### config.mk
export PLATFORM = asap7
export DESIGN_NAME = sim_monitor_flat
export DESIGN_NICKNAME = d
export VERILOG_FILES = /design/src/rtl/sim_monitor_if.sv /design/src/rtl/sim_monitor.sv /design/src/flat_wrapper.sv
export SDC_FILE = /design/constraint.sdc
export NUM_CORES = 2
export LEC_CHECK = 0
export ABC_CLOCK_PERIOD_IN_PS = 770
export BUFFER_PORTS_ARGS = -buffer_cell BUFx2_ASAP7_75t_R
export CAP_MARGIN = 20
export CORE_MARGIN = 1
export CORE_UTILIZATION = 45
export CORNER = BC
export CTS_CLUSTER_DIAMETER = 15
export DETAILED_ROUTE_END_ITERATION = 8
export PLACE_DENSITY = 0.64
export SYNTH_ARGS = -nofsm -noshare
export SYNTH_HDL_FRONTEND = slang
export SYNTH_SLANG_ARGS = --single-unit
### constraint.sdc
# times in ps, capacitances in fF
create_clock -name clk_i -period 770 [get_ports clk_i]
set_input_delay 0 -clock clk_i [delete_from_list [all_inputs] [get_ports clk_i]]
set_output_delay 0 -clock clk_i [all_outputs]
set_load 2 [all_outputs]
### src/rtl/sim_monitor_if.sv
// sim_monitor_if: commit-lane bus from the core and trace-record bus to the log drainer.
//   master : core/drainer side (drives commits and rec_ready_i, receives the head record)
//   slave  : sim_monitor side (receives commits, presents the head record)
//   cm_valid_i/cm_pc_i/cm_ir_i/cm_we_i/cm_addr_i/cm_wdata_i : NCH commit lanes, lane 0 oldest
//   rec_valid_o/rec_ready_i/rec_ch_o/rec_pc_o/rec_ir_o      : FIFO head handshake and payload
interface sim_monitor_if #(
   parameter int unsigned XLEN = 64,
   parameter int unsigned NCH  = 2
) ();
   localparam int unsigned CHW = (NCH > 1) ? $clog2(NCH) : 1;

   logic [NCH-1:0]            cm_valid_i;
   logic [NCH-1:0][XLEN-1:0]  cm_pc_i;
   logic [NCH-1:0][31:0]      cm_ir_i;
   logic [NCH-1:0]            cm_we_i;
   logic [NCH-1:0][XLEN-1:0]  cm_addr_i;
   logic [NCH-1:0][XLEN-1:0]  cm_wdata_i;

   logic                      rec_valid_o;
   logic                      rec_ready_i;
   logic [CHW-1:0]            rec_ch_o;
   logic [XLEN-1:0]           rec_pc_o;
   logic [31:0]               rec_ir_o;

   modport master (
      output cm_valid_i, cm_pc_i, cm_ir_i, cm_we_i, cm_addr_i, cm_wdata_i, rec_ready_i,
      input  rec_valid_o, rec_ch_o, rec_pc_o, rec_ir_o
   );

   modport slave (
      input  cm_valid_i, cm_pc_i, cm_ir_i, cm_we_i, cm_addr_i, cm_wdata_i, rec_ready_i,
      output rec_valid_o, rec_ch_o, rec_pc_o, rec_ir_o
   );
endinterface

### src/rtl/sim_monitor.sv
// sim_monitor: simulation commit monitor. Counts cycles/retired instructions, buffers
// per-lane commit records in a multi-write FIFO and decides end of simulation
// (tohost, UNIMP, timeout, optional no-commit stall), draining the FIFO before halt.
//   clk_i, rst_ni  : clock, synchronous active-low reset
//   max_cycles_i   : timeout limit, 0 disables
//   bus            : sim_monitor_if.slave (commit lanes in, trace head out)
//   overflow_o     : sticky record-drop flag
//   cycle_o, instret_o : counters
//   status_o       : 0 RUN, 1 PASS, 2 FAIL, 3 UNIMP, 4 TIMEOUT, 5 STALL
//   exit_code_o    : tohost payload >> 1
//   halt_o         : simulation may finish
// Optional feature macro: SIM_MONITOR_STALL_WATCHDOG_EN (stall counter and STALL cause).
module sim_monitor #(
   parameter int unsigned     XLEN        = 64,
   parameter int unsigned     NCH         = 2,
   parameter int unsigned     DEPTH       = 16,
   parameter logic [XLEN-1:0] TOHOST_ADDR = XLEN'(64'h8000_1000),
   parameter int unsigned     STALL_LIMIT = 4096
) (
   input  logic              clk_i,
   input  logic              rst_ni,
   input  logic [63:0]       max_cycles_i,
   sim_monitor_if.slave      bus,
   output logic              overflow_o,
   output logic [63:0]       cycle_o,
   output logic [63:0]       instret_o,
   output logic [2:0]        status_o,
   output logic [XLEN-1:0]   exit_code_o,
   output logic              halt_o
);
   localparam int unsigned CHW = (NCH > 1) ? $clog2(NCH) : 1;
   localparam int unsigned AW  = (DEPTH > 1) ? $clog2(DEPTH) : 1;
   localparam int unsigned PW  = AW + 1;

   localparam logic [1:0] S_RUN   = 2'd0;
   localparam logic [1:0] S_DRAIN = 2'd1;
   localparam logic [1:0] S_HALT  = 2'd2;

   localparam logic [2:0] ST_RUN     = 3'd0;
   localparam logic [2:0] ST_PASS    = 3'd1;
   localparam logic [2:0] ST_FAIL    = 3'd2;
   localparam logic [2:0] ST_UNIMP   = 3'd3;
   localparam logic [2:0] ST_TIMEOUT = 3'd4;
   localparam logic [2:0] ST_STALL   = 3'd5;

   localparam logic [31:0] UNIMP_IR = 32'hc0001073;

   logic [1:0]             state, state_nxt;
   logic [2:0]             status_nxt;
   logic [XLEN-1:0]        code_nxt;
   logic                   halt_nxt;

   logic [NCH-1:0]         accept;
   logic                   end_lane, end_tohost;
   logic [2:0]             lane_status;
   logic [XLEN-1:0]        lane_code;
   logic                   stall_hit;

   logic [PW-1:0]          wr_ptr, rd_ptr, wr_ptr_nxt, rd_ptr_nxt;
   logic [PW-1:0]          count, free, n_acc, n_push;
   logic [NCH-1:0]         push;
   logic [NCH-1:0][AW-1:0] slot;
   logic                   pop, drop;

   logic [CHW-1:0]         mem_ch [DEPTH];
   logic [XLEN-1:0]        mem_pc [DEPTH];
   logic [31:0]            mem_ir [DEPTH];
   logic [CHW-1:0]         head_ch;
   logic [XLEN-1:0]        head_pc;
   logic [31:0]            head_ir;

   // Lane scan: accept valid lanes in order until one of them ends the run
   always_comb begin
      accept      = '0;
      end_lane    = 1'b0;
      end_tohost  = 1'b0;
      lane_status = ST_RUN;
      lane_code   = '0;
      for (int k = 0; k < NCH; k++) begin
         if (state == S_RUN && bus.cm_valid_i[k] && !end_lane) begin
            accept[k] = 1'b1;
            if (bus.cm_we_i[k] && bus.cm_addr_i[k] == TOHOST_ADDR && bus.cm_wdata_i[k][0]) begin
               end_lane    = 1'b1;
               end_tohost  = 1'b1;
               lane_code   = bus.cm_wdata_i[k] >> 1;
               lane_status = (lane_code == '0) ? ST_PASS : ST_FAIL;
            end else if (bus.cm_ir_i[k] == UNIMP_IR) begin
               end_lane    = 1'b1;
               lane_status = ST_UNIMP;
            end
         end
      end
   end

   // FIFO push allocation; free space is taken before this cycle's pop
   always_comb begin
      count  = wr_ptr - rd_ptr;
      free   = PW'(DEPTH) - count;
      pop    = bus.rec_valid_o && bus.rec_ready_i;
      push   = '0;
      slot   = '0;
      n_acc  = '0;
      n_push = '0;
      for (int k = 0; k < NCH; k++) begin
         if (accept[k]) begin
            if (n_acc < free) begin
               push[k] = 1'b1;
               slot[k] = AW'(wr_ptr + n_push);
               n_push  = n_push + PW'(1);
            end
            n_acc = n_acc + PW'(1);
         end
      end
      drop       = (n_acc > free);
      wr_ptr_nxt = wr_ptr + n_push;
      rd_ptr_nxt = rd_ptr + PW'(pop);
   end

   // Next head record, bypassing a slot written this cycle
   always_comb begin
      head_ch = mem_ch[rd_ptr_nxt[AW-1:0]];
      head_pc = mem_pc[rd_ptr_nxt[AW-1:0]];
      head_ir = mem_ir[rd_ptr_nxt[AW-1:0]];
      for (int k = 0; k < NCH; k++) begin
         if (push[k] && slot[k] == rd_ptr_nxt[AW-1:0]) begin
            head_ch = CHW'(k);
            head_pc = bus.cm_pc_i[k];
            head_ir = bus.cm_ir_i[k];
         end
      end
   end

`ifdef SIM_MONITOR_STALL_WATCHDOG_EN
   localparam int unsigned SCW = $clog2(STALL_LIMIT + 1);
   logic [SCW-1:0] stall_cnt;

   // Idle-cycle counter, saturating at the limit
   always_ff @(posedge clk_i) begin
      if (!rst_ni) begin
         stall_cnt <= '0;
      end else if (|accept) begin
         stall_cnt <= '0;
      end else if (state == S_RUN && stall_cnt != SCW'(STALL_LIMIT)) begin
         stall_cnt <= stall_cnt + SCW'(1);
      end
   end

   assign stall_hit = (stall_cnt == SCW'(STALL_LIMIT));
`else
   logic unused_stall_limit;
   assign unused_stall_limit = (STALL_LIMIT == 0);
   assign stall_hit          = 1'b0;
`endif

   // Next state and next registered status outputs
   always_comb begin
      state_nxt  = state;
      status_nxt = status_o;
      code_nxt   = exit_code_o;
      halt_nxt   = 1'b0;
      case (state)
         S_RUN: begin
            if (end_lane) begin
               state_nxt  = S_DRAIN;
               status_nxt = lane_status;
               if (end_tohost) code_nxt = lane_code;
            end else if (stall_hit) begin
               state_nxt  = S_DRAIN;
               status_nxt = ST_STALL;
            end else if (max_cycles_i != 64'd0 && cycle_o >= max_cycles_i) begin
               state_nxt  = S_DRAIN;
               status_nxt = ST_TIMEOUT;
            end
         end
         S_DRAIN: begin
            if (count == '0) begin
               state_nxt = S_HALT;
               halt_nxt  = 1'b1;
            end
         end
         S_HALT:  halt_nxt  = 1'b1;
         default: state_nxt = S_RUN;
      endcase
   end

   // Record storage; contents need no reset, pointers define validity
   always_ff @(posedge clk_i) begin
      for (int k = 0; k < NCH; k++) begin
         if (push[k]) begin
            mem_ch[slot[k]] <= CHW'(k);
            mem_pc[slot[k]] <= bus.cm_pc_i[k];
            mem_ir[slot[k]] <= bus.cm_ir_i[k];
         end
      end
   end

   // State, pointers, counters and registered outputs
   always_ff @(posedge clk_i) begin
      if (!rst_ni) begin
         state           <= S_RUN;
         wr_ptr          <= '0;
         rd_ptr          <= '0;
         bus.rec_valid_o <= 1'b0;
         bus.rec_ch_o    <= '0;
         bus.rec_pc_o    <= '0;
         bus.rec_ir_o    <= '0;
         overflow_o      <= 1'b0;
         cycle_o         <= '0;
         instret_o       <= '0;
         status_o        <= ST_RUN;
         exit_code_o     <= '0;
         halt_o          <= 1'b0;
      end else begin
         state           <= state_nxt;
         wr_ptr          <= wr_ptr_nxt;
         rd_ptr          <= rd_ptr_nxt;
         bus.rec_valid_o <= (wr_ptr_nxt != rd_ptr_nxt);
         bus.rec_ch_o    <= head_ch;
         bus.rec_pc_o    <= head_pc;
         bus.rec_ir_o    <= head_ir;
         overflow_o      <= overflow_o | drop;
         if (state != S_HALT) cycle_o <= cycle_o + 64'd1;
         instret_o       <= instret_o + 64'(n_acc);
         status_o        <= status_nxt;
         exit_code_o     <= code_nxt;
         halt_o          <= halt_nxt;
      end
   end
endmodule

### src/flat_wrapper.sv
// flat-port wrapper written by rule: the top's interface ports become plain ports
module sim_monitor_flat 
#(
   parameter int unsigned     XLEN        = 64,
   parameter int unsigned     NCH         = 2,
   parameter int unsigned     DEPTH       = 16,
   parameter logic [XLEN-1:0] TOHOST_ADDR = XLEN'(64'h8000_1000),
   parameter int unsigned     STALL_LIMIT = 4096
)
  (clk_i, rst_ni, max_cycles_i, overflow_o, cycle_o, instret_o, status_o, exit_code_o, halt_o, bus_cm_valid_i, bus_cm_pc_i, bus_cm_ir_i, bus_cm_we_i, bus_cm_addr_i, bus_cm_wdata_i, bus_rec_ready_i, bus_rec_valid_o, bus_rec_ch_o, bus_rec_pc_o, bus_rec_ir_o);
  sim_monitor_if #(.XLEN(XLEN), .NCH(NCH)) bus_i ();
  input  logic clk_i;
  input  logic rst_ni;
  input  logic [63:0] max_cycles_i;
  output logic overflow_o;
  output logic [63:0] cycle_o;
  output logic [63:0] instret_o;
  output logic [2:0] status_o;
  output logic [XLEN-1:0] exit_code_o;
  output logic halt_o;
  input wire logic [$bits(bus_i.cm_valid_i)-1:0] bus_cm_valid_i;
  input wire logic [$bits(bus_i.cm_pc_i)-1:0] bus_cm_pc_i;
  input wire logic [$bits(bus_i.cm_ir_i)-1:0] bus_cm_ir_i;
  input wire logic [$bits(bus_i.cm_we_i)-1:0] bus_cm_we_i;
  input wire logic [$bits(bus_i.cm_addr_i)-1:0] bus_cm_addr_i;
  input wire logic [$bits(bus_i.cm_wdata_i)-1:0] bus_cm_wdata_i;
  input wire logic [$bits(bus_i.rec_ready_i)-1:0] bus_rec_ready_i;
  output wire logic [$bits(bus_i.rec_valid_o)-1:0] bus_rec_valid_o;
  output wire logic [$bits(bus_i.rec_ch_o)-1:0] bus_rec_ch_o;
  output wire logic [$bits(bus_i.rec_pc_o)-1:0] bus_rec_pc_o;
  output wire logic [$bits(bus_i.rec_ir_o)-1:0] bus_rec_ir_o;
  assign bus_i.cm_valid_i = bus_cm_valid_i;
  assign bus_i.cm_pc_i = bus_cm_pc_i;
  assign bus_i.cm_ir_i = bus_cm_ir_i;
  assign bus_i.cm_we_i = bus_cm_we_i;
  assign bus_i.cm_addr_i = bus_cm_addr_i;
  assign bus_i.cm_wdata_i = bus_cm_wdata_i;
  assign bus_i.rec_ready_i = bus_rec_ready_i;
  assign bus_rec_valid_o = bus_i.rec_valid_o;
  assign bus_rec_ch_o = bus_i.rec_ch_o;
  assign bus_rec_pc_o = bus_i.rec_pc_o;
  assign bus_rec_ir_o = bus_i.rec_ir_o;
  sim_monitor #(.XLEN(XLEN), .NCH(NCH), .DEPTH(DEPTH), .TOHOST_ADDR(TOHOST_ADDR), .STALL_LIMIT(STALL_LIMIT)) u_core (.clk_i(clk_i), .rst_ni(rst_ni), .max_cycles_i(max_cycles_i), .bus(bus_i), .overflow_o(overflow_o), .cycle_o(cycle_o), .instret_o(instret_o), .status_o(status_o), .exit_code_o(exit_code_o), .halt_o(halt_o));
endmodule
; ---- Yosys cells after proc, flatten, opt, wreduce, memory -nomap -nowiden
; Memory sizes are Yosys's and may differ from the RTL's. A register that Yosys moved wholly into a read port is not among the register bits.
; Index checks and enable logic that the tools add are counted.
; W data, S select, Z words.
[word_totals]
n_memories = 3
output_inout_bits = 295
word_cells = 110
input_bits = 519
mem_bits_rw = 1552
register_bits = 210
[mem_list]
columns = memory, depth, word_bits, read_ports, rd_clocked_by_memory_dff, wr, line
row1 = u_core.mem_pc, 16, 64, 1, 1, 2, sim_monitor.sv:66  ; logic [XLEN-1:0] mem_pc [DEPTH];
row2 = u_core.mem_ir, 16, 32, 1, 1, 2, sim_monitor.sv:67  ; logic [31:0] mem_ir [DEPTH];
row3 = u_core.mem_ch, 16, 1, 1, 1, 2, sim_monitor.sv:65  ; logic [CHW-1:0] mem_ch [DEPTH];
[op_classes]
bitwise_logic = 2
n_lt_le_gt_ge = 4
reduce_logical = 22
n_addsub = 9
n_mux = 50
n_eq_ne = 10
[op_table]
columns = cell, count
row1 = $mux W64, 3
row2 = $eq A64 B32 Y1 const B, 2
row3 = $logic_not A64 Y1, 2
row4 = $add A64 B1 Y64 const B, 1
row5 = $add A64 B5 Y64, 1
row6 = $eq A32 B32 Y1 const B, 2
row7 = $ge A64 B64 Y1, 1
row8 = $reduce_bool A64 Y1, 1
row9 = $mux W63, 1
row10 = $mux W1, 24
row11 = $mux W3, 7
row12 = $mux W4, 4
row13 = $mux W5, 3
row14 = $mux W2, 6
row15 = $logic_and A1 B1 Y1, 9
row16 = $pmux W2 S3, 1
row17 = $reduce_and A3 Y1, 2
row18 = $add A5 B1 Y5, 1
row19 = $add A5 B5 Y5, 1
row20 = $gt A5 B5 Y1, 1
row21 = $logic_not A5 Y1, 1
row22 = $lt A1 B5 Y1, 1
row23 = $lt A1 B5 Y1 const A, 1
row24 = $ne A5 B5 Y1, 1
row25 = 16 further kinds, 20

; ---- Longest topological paths before layout
[depth]
word_depth = 11
ltp_mapped = 16

; ---- Least setup slack after synthesis
; Ideal clock, no wire load.
[synth_path]
kind = register to register
startpoint = reg u_core.wr_ptr[0]
endpoint = mem u_core.mem_ir[10][0]
path_buffers = 3
required_time_ps = 755.0
synth_period_minus_slack_ps = 385.4
arrival_ps = 370.4
stages_incl_launch_ff = 15
path_slack_ps = 384.6
cell_sequence = DFFHQNx1 -> INVx2 -> AO211x2 -> NAND2x1 -> FAx1 -> OR3x1 -> AO21x2 -> BUFx4f -> AND4x2 -> OAI21x1 -> NOR2x2 -> NOR2x2 -> BUFx4f -> BUFx4f -> AO21x2
[synth_rtl]
columns = element, line
row1 = "start, declared", sim_monitor.sv:59  ; logic [PW-1:0] wr_ptr, rd_ptr, wr_ptr_nxt, rd_ptr_nxt;
row2 = "start signal, assigned", sim_monitor.sv:215  ; wr_ptr <= wr_ptr_nxt;
row3 = "end, declared", sim_monitor.sv:67

==> results.txt <==
Dpl hpwl: 29100 µm
RSZ-0062 raised after global routing: false
Die area: 3470 µm²
DRC Markers: 0
GRT M2 Usage: 40.4%
#FFs+latches synth: 1858
Routability cong.: 0.682
CP arrival: 772 ps
Final worst setup slack: 79.7 ps
Global route overflow: 0
Peak supply drop: 3750 µV
First-pass GRT wire length: 77400 µm
Port buffer count: 812
R2R Path End: u_core.bus.rec_ir_o[28]$_SDFF_PN0_
Syn. warnings: 1
WL M4: 10600 µm
Worst slack at placement: 131 ps
Tcrit/Tclk final: 89.7%
Final Hold Vio Count: 0
Worst skew pair latency: 96 ps
Rows: 210
Die Wd: 58.9 µm
Drt first pass iters: 6
1st-iter DRT viols: 4182
R2r setup slk: 80 ps
Crit path launch type: flop
Critical Path Fanout Max: 94
Leak: 1.11 µW
Placed cells: 12185
Layout Cells excl Fill: 14772
Via count: 138410
Worst r2r src: u_core.wr_ptr[1]$_SDFF_PN0_
Setup violators final: 0
Syn Inst Count: 11961
M2 Wirelength: 17000 µm
Inserted Clock Buffers: 99
Cell variety after synth: 51
Antenna diodes: 0
Final wirelength: 56000 µm
GR M4 Demand/Resource: 7.81%
Setup TNS Final: 0 ps
CP Launch Point: u_core.wr_ptr[1]$_SDFF_PN0_
Final core occ: 52.3%
Power Density: 8550 nW/µm²
Top-level I/O count: 814
M3 usage: 36.4%
All-layer global routing usage: 18.3%
Antenna Nets Post-Route: 0
Root Buffer: BUFx16f
Share of cells above drive strength 1: 38.3%
Hold Crit Endpoint: u_core.wr_ptr[3]$_SDFF_PN0_
Die height: 58.9 µm
Gr busiest metal: M2
Via density: 9.37
Reg clk slew, reported paths: 15 ps
Final Critical Period: 690 ps
Worst slew pin tran: 358 ps
DR WL M3: 25900 µm
Status: finished with violations
NumNets Final: 14577
Max Clock Skew: 11.3 ps
Origin of the worst min-delay path: rst_ni
Max Cap Viol: 0
Design Power: 14400 µW
Slew margin rel.: -11.9%
Area grow syn2layout: 15.5%
Post-Synthesis Net Count: 12481
Max clock buf depth: 3
Sequential area share after synthesis: 37.1%
Initial core utilization: 45.2%
Violated checks: max-slew violations
Top_reg_cell synth: DFFHQNx1
Worst setup EP type: flop
Hold Path Depth: 7
Fin. max-slew vios: 81
Core Region: 3220 µm²
Clk sink count: 1858
CTS tree: built
R2R cell count: 14
Synthesized area per cell: 0.122 µm²
Ys async rst share: 0%
CP required: 852 ps
Hold/Removal Path Class: primary input to flop
Largest net degree at the start of global routing: 141
Vias in the first global route: 119993
Avg WL per Cell: 3.79 µm
H-tree Lvls: 3
Area of the mapped netlist: 1460 µm²
Critical path class: flop to flop
Fmax: 1.45 GHz
-- metal layers --
metal | vias up | share of wire, %
M1 | 46786 | -
M2 | 73303 | 30
M3 | 15933 | 46
M4 | 2277 | 19
M5 | 95 | 4.2
M6 | 16 | 0.23
M7 | - | 0.023
-- kinds of logic (layout without fill, tap and decap cells) --
| logic type | Yosys count | count (layout) | synth area share (%) |
|---|---|---|---|
| flops | 1858 | 1858 | 37.1 |
| buf+inv | 3025 | 5204 | 12.1 |
| xor+xnor | 109 | 109 | 1.20 |
| fa+ha+maj | 16 | 16 | 0.149 |
| compound gates | 4395 | 4395 | 33.5 |
| simple gates | 2557 | 2557 | 16.0 |
| other cells | 1 | 1 | 0.00300 |
-- cell usage after synthesis (311+ instances only) --
| cell type | n | area, µm² |
|---|---|---|
| AND2x2 | 653 | 57.1 |
| INVx1 | 1648 | 72.1 |
| AO21x1 | 1438 | 126 |
| AO22x1 | 382 | 50.1 |
| AO32x1 | 843 | 98.3 |
| NOR2x1 | 311 | 27.2 |
| BUFx2 | 1257 | 91.6 |
| NAND2x1 | 541 | 47.3 |
| OR3x1 | 524 | 45.8 |
| OA211x2 | 805 | 93.9 |
| AO221x1 | 436 | 63.6 |
| DFFHQNx1 | 1858 | 542 |
-- flip-flops by register name, indices dropped and copies added, names as in the netlist, 3 cells and up --
name                 count
u_core.mem_pc         1024
u_core.mem_ir          512
u_core.bus.rec_pc_o     64
u_core.cycle_o          64
u_core.instret_o        64
u_core.exit_code_o      63
u_core.bus.rec_ir_o     32
u_core.mem_ch           16
u_core.rd_ptr            5
u_core.wr_ptr            5
u_core.status_o          3
-- stage by stage --
| step | area, µm² | hold WS [ps] |
|---|---|---|
| after floorplan | 1460 | 4.55 |
| after global placement | 1450 | 34.0 |
| after detailed placement | 1450 | 33.8 |
| after CTS | 1680 | 0.0177 |
| after global routing | 1690 | 9.98 |
| final | 1690 | 12.8 |
-- power by group --
group | internal [µW] | leakage (µW) | switching (µW)
sequential | 5500 | 0.292 | 582
combinational | 2650 | 0.757 | 2190
clock | 2070 | 0.0563 | 1420
total | 10200 | 1.11 | 4200
-- placed cells by master (no fill, tap or decap), drive strengths merged, types with 125 or more instances in the layout --
cell type  count
OR4          134
AO22         382
NOR2         324
DFFHQN      1858
OR5          162
AO221        436
OR3          526
AO32         843
AO21        1559
AND2         655
AOI21        137
BUF         3519
AND3         125
INV         1681
NAND2        541
OAI21        156
OA211        805
-- final cells by class --
cell class                 count  area [µm²]
clock buffer                 149        52.6
fill                       16223        1540
tap                          632        18.4
multi-input combinational   7077         743
timing repair buffer        3370         253
inverter                    1650        72.2
clock inverter                35        4.01
tie                            1      0.0437
sequential                  1858         542
-- critical path: stages, from the launching register on --
cell      delay, ps
DFFHQNx1         62
INVx1            57
AO211x2          42
NAND2x1          10
FAx1             21
XNOR2x1          25
OR3x1            25
AO21x2           33
AND3x4           73
XNOR2x2          43
NAND2x2          62
NOR3x2           83
BUFx6f           38
OAI21x1          25
BUFx2            18
-- how the worst max path moves through the flow --
stage                                                    end  slack (ps)  depth (start not counted)
after floorplan               u_core.mem_ir[10][0]$_DFFE_PP_         385                         14
after global placement    u_core.bus.rec_ir_o[28]$_SDFF_PN0_         135                         12
after detailed placement      u_core.mem_pc[3][49]$_DFFE_PP_         131                         12
after CTS                 u_core.bus.rec_ir_o[22]$_SDFF_PN0_         107                         13
after global routing      u_core.bus.rec_ir_o[28]$_SDFF_PN0_          75                         13
final                     u_core.bus.rec_ir_o[28]$_SDFF_PN0_          80                         14
-- repair_timing --
| action | CTS | global route |
|---|---|---|
| hold buffers | 2398 | 0 |
| endpoints found under the hold margin | 1784 | 0 |
| resized for setup | 0 | 0 |
| setup buffers | 0 | 0 |
No activity file was read; power rests on OpenSTA's default activity.
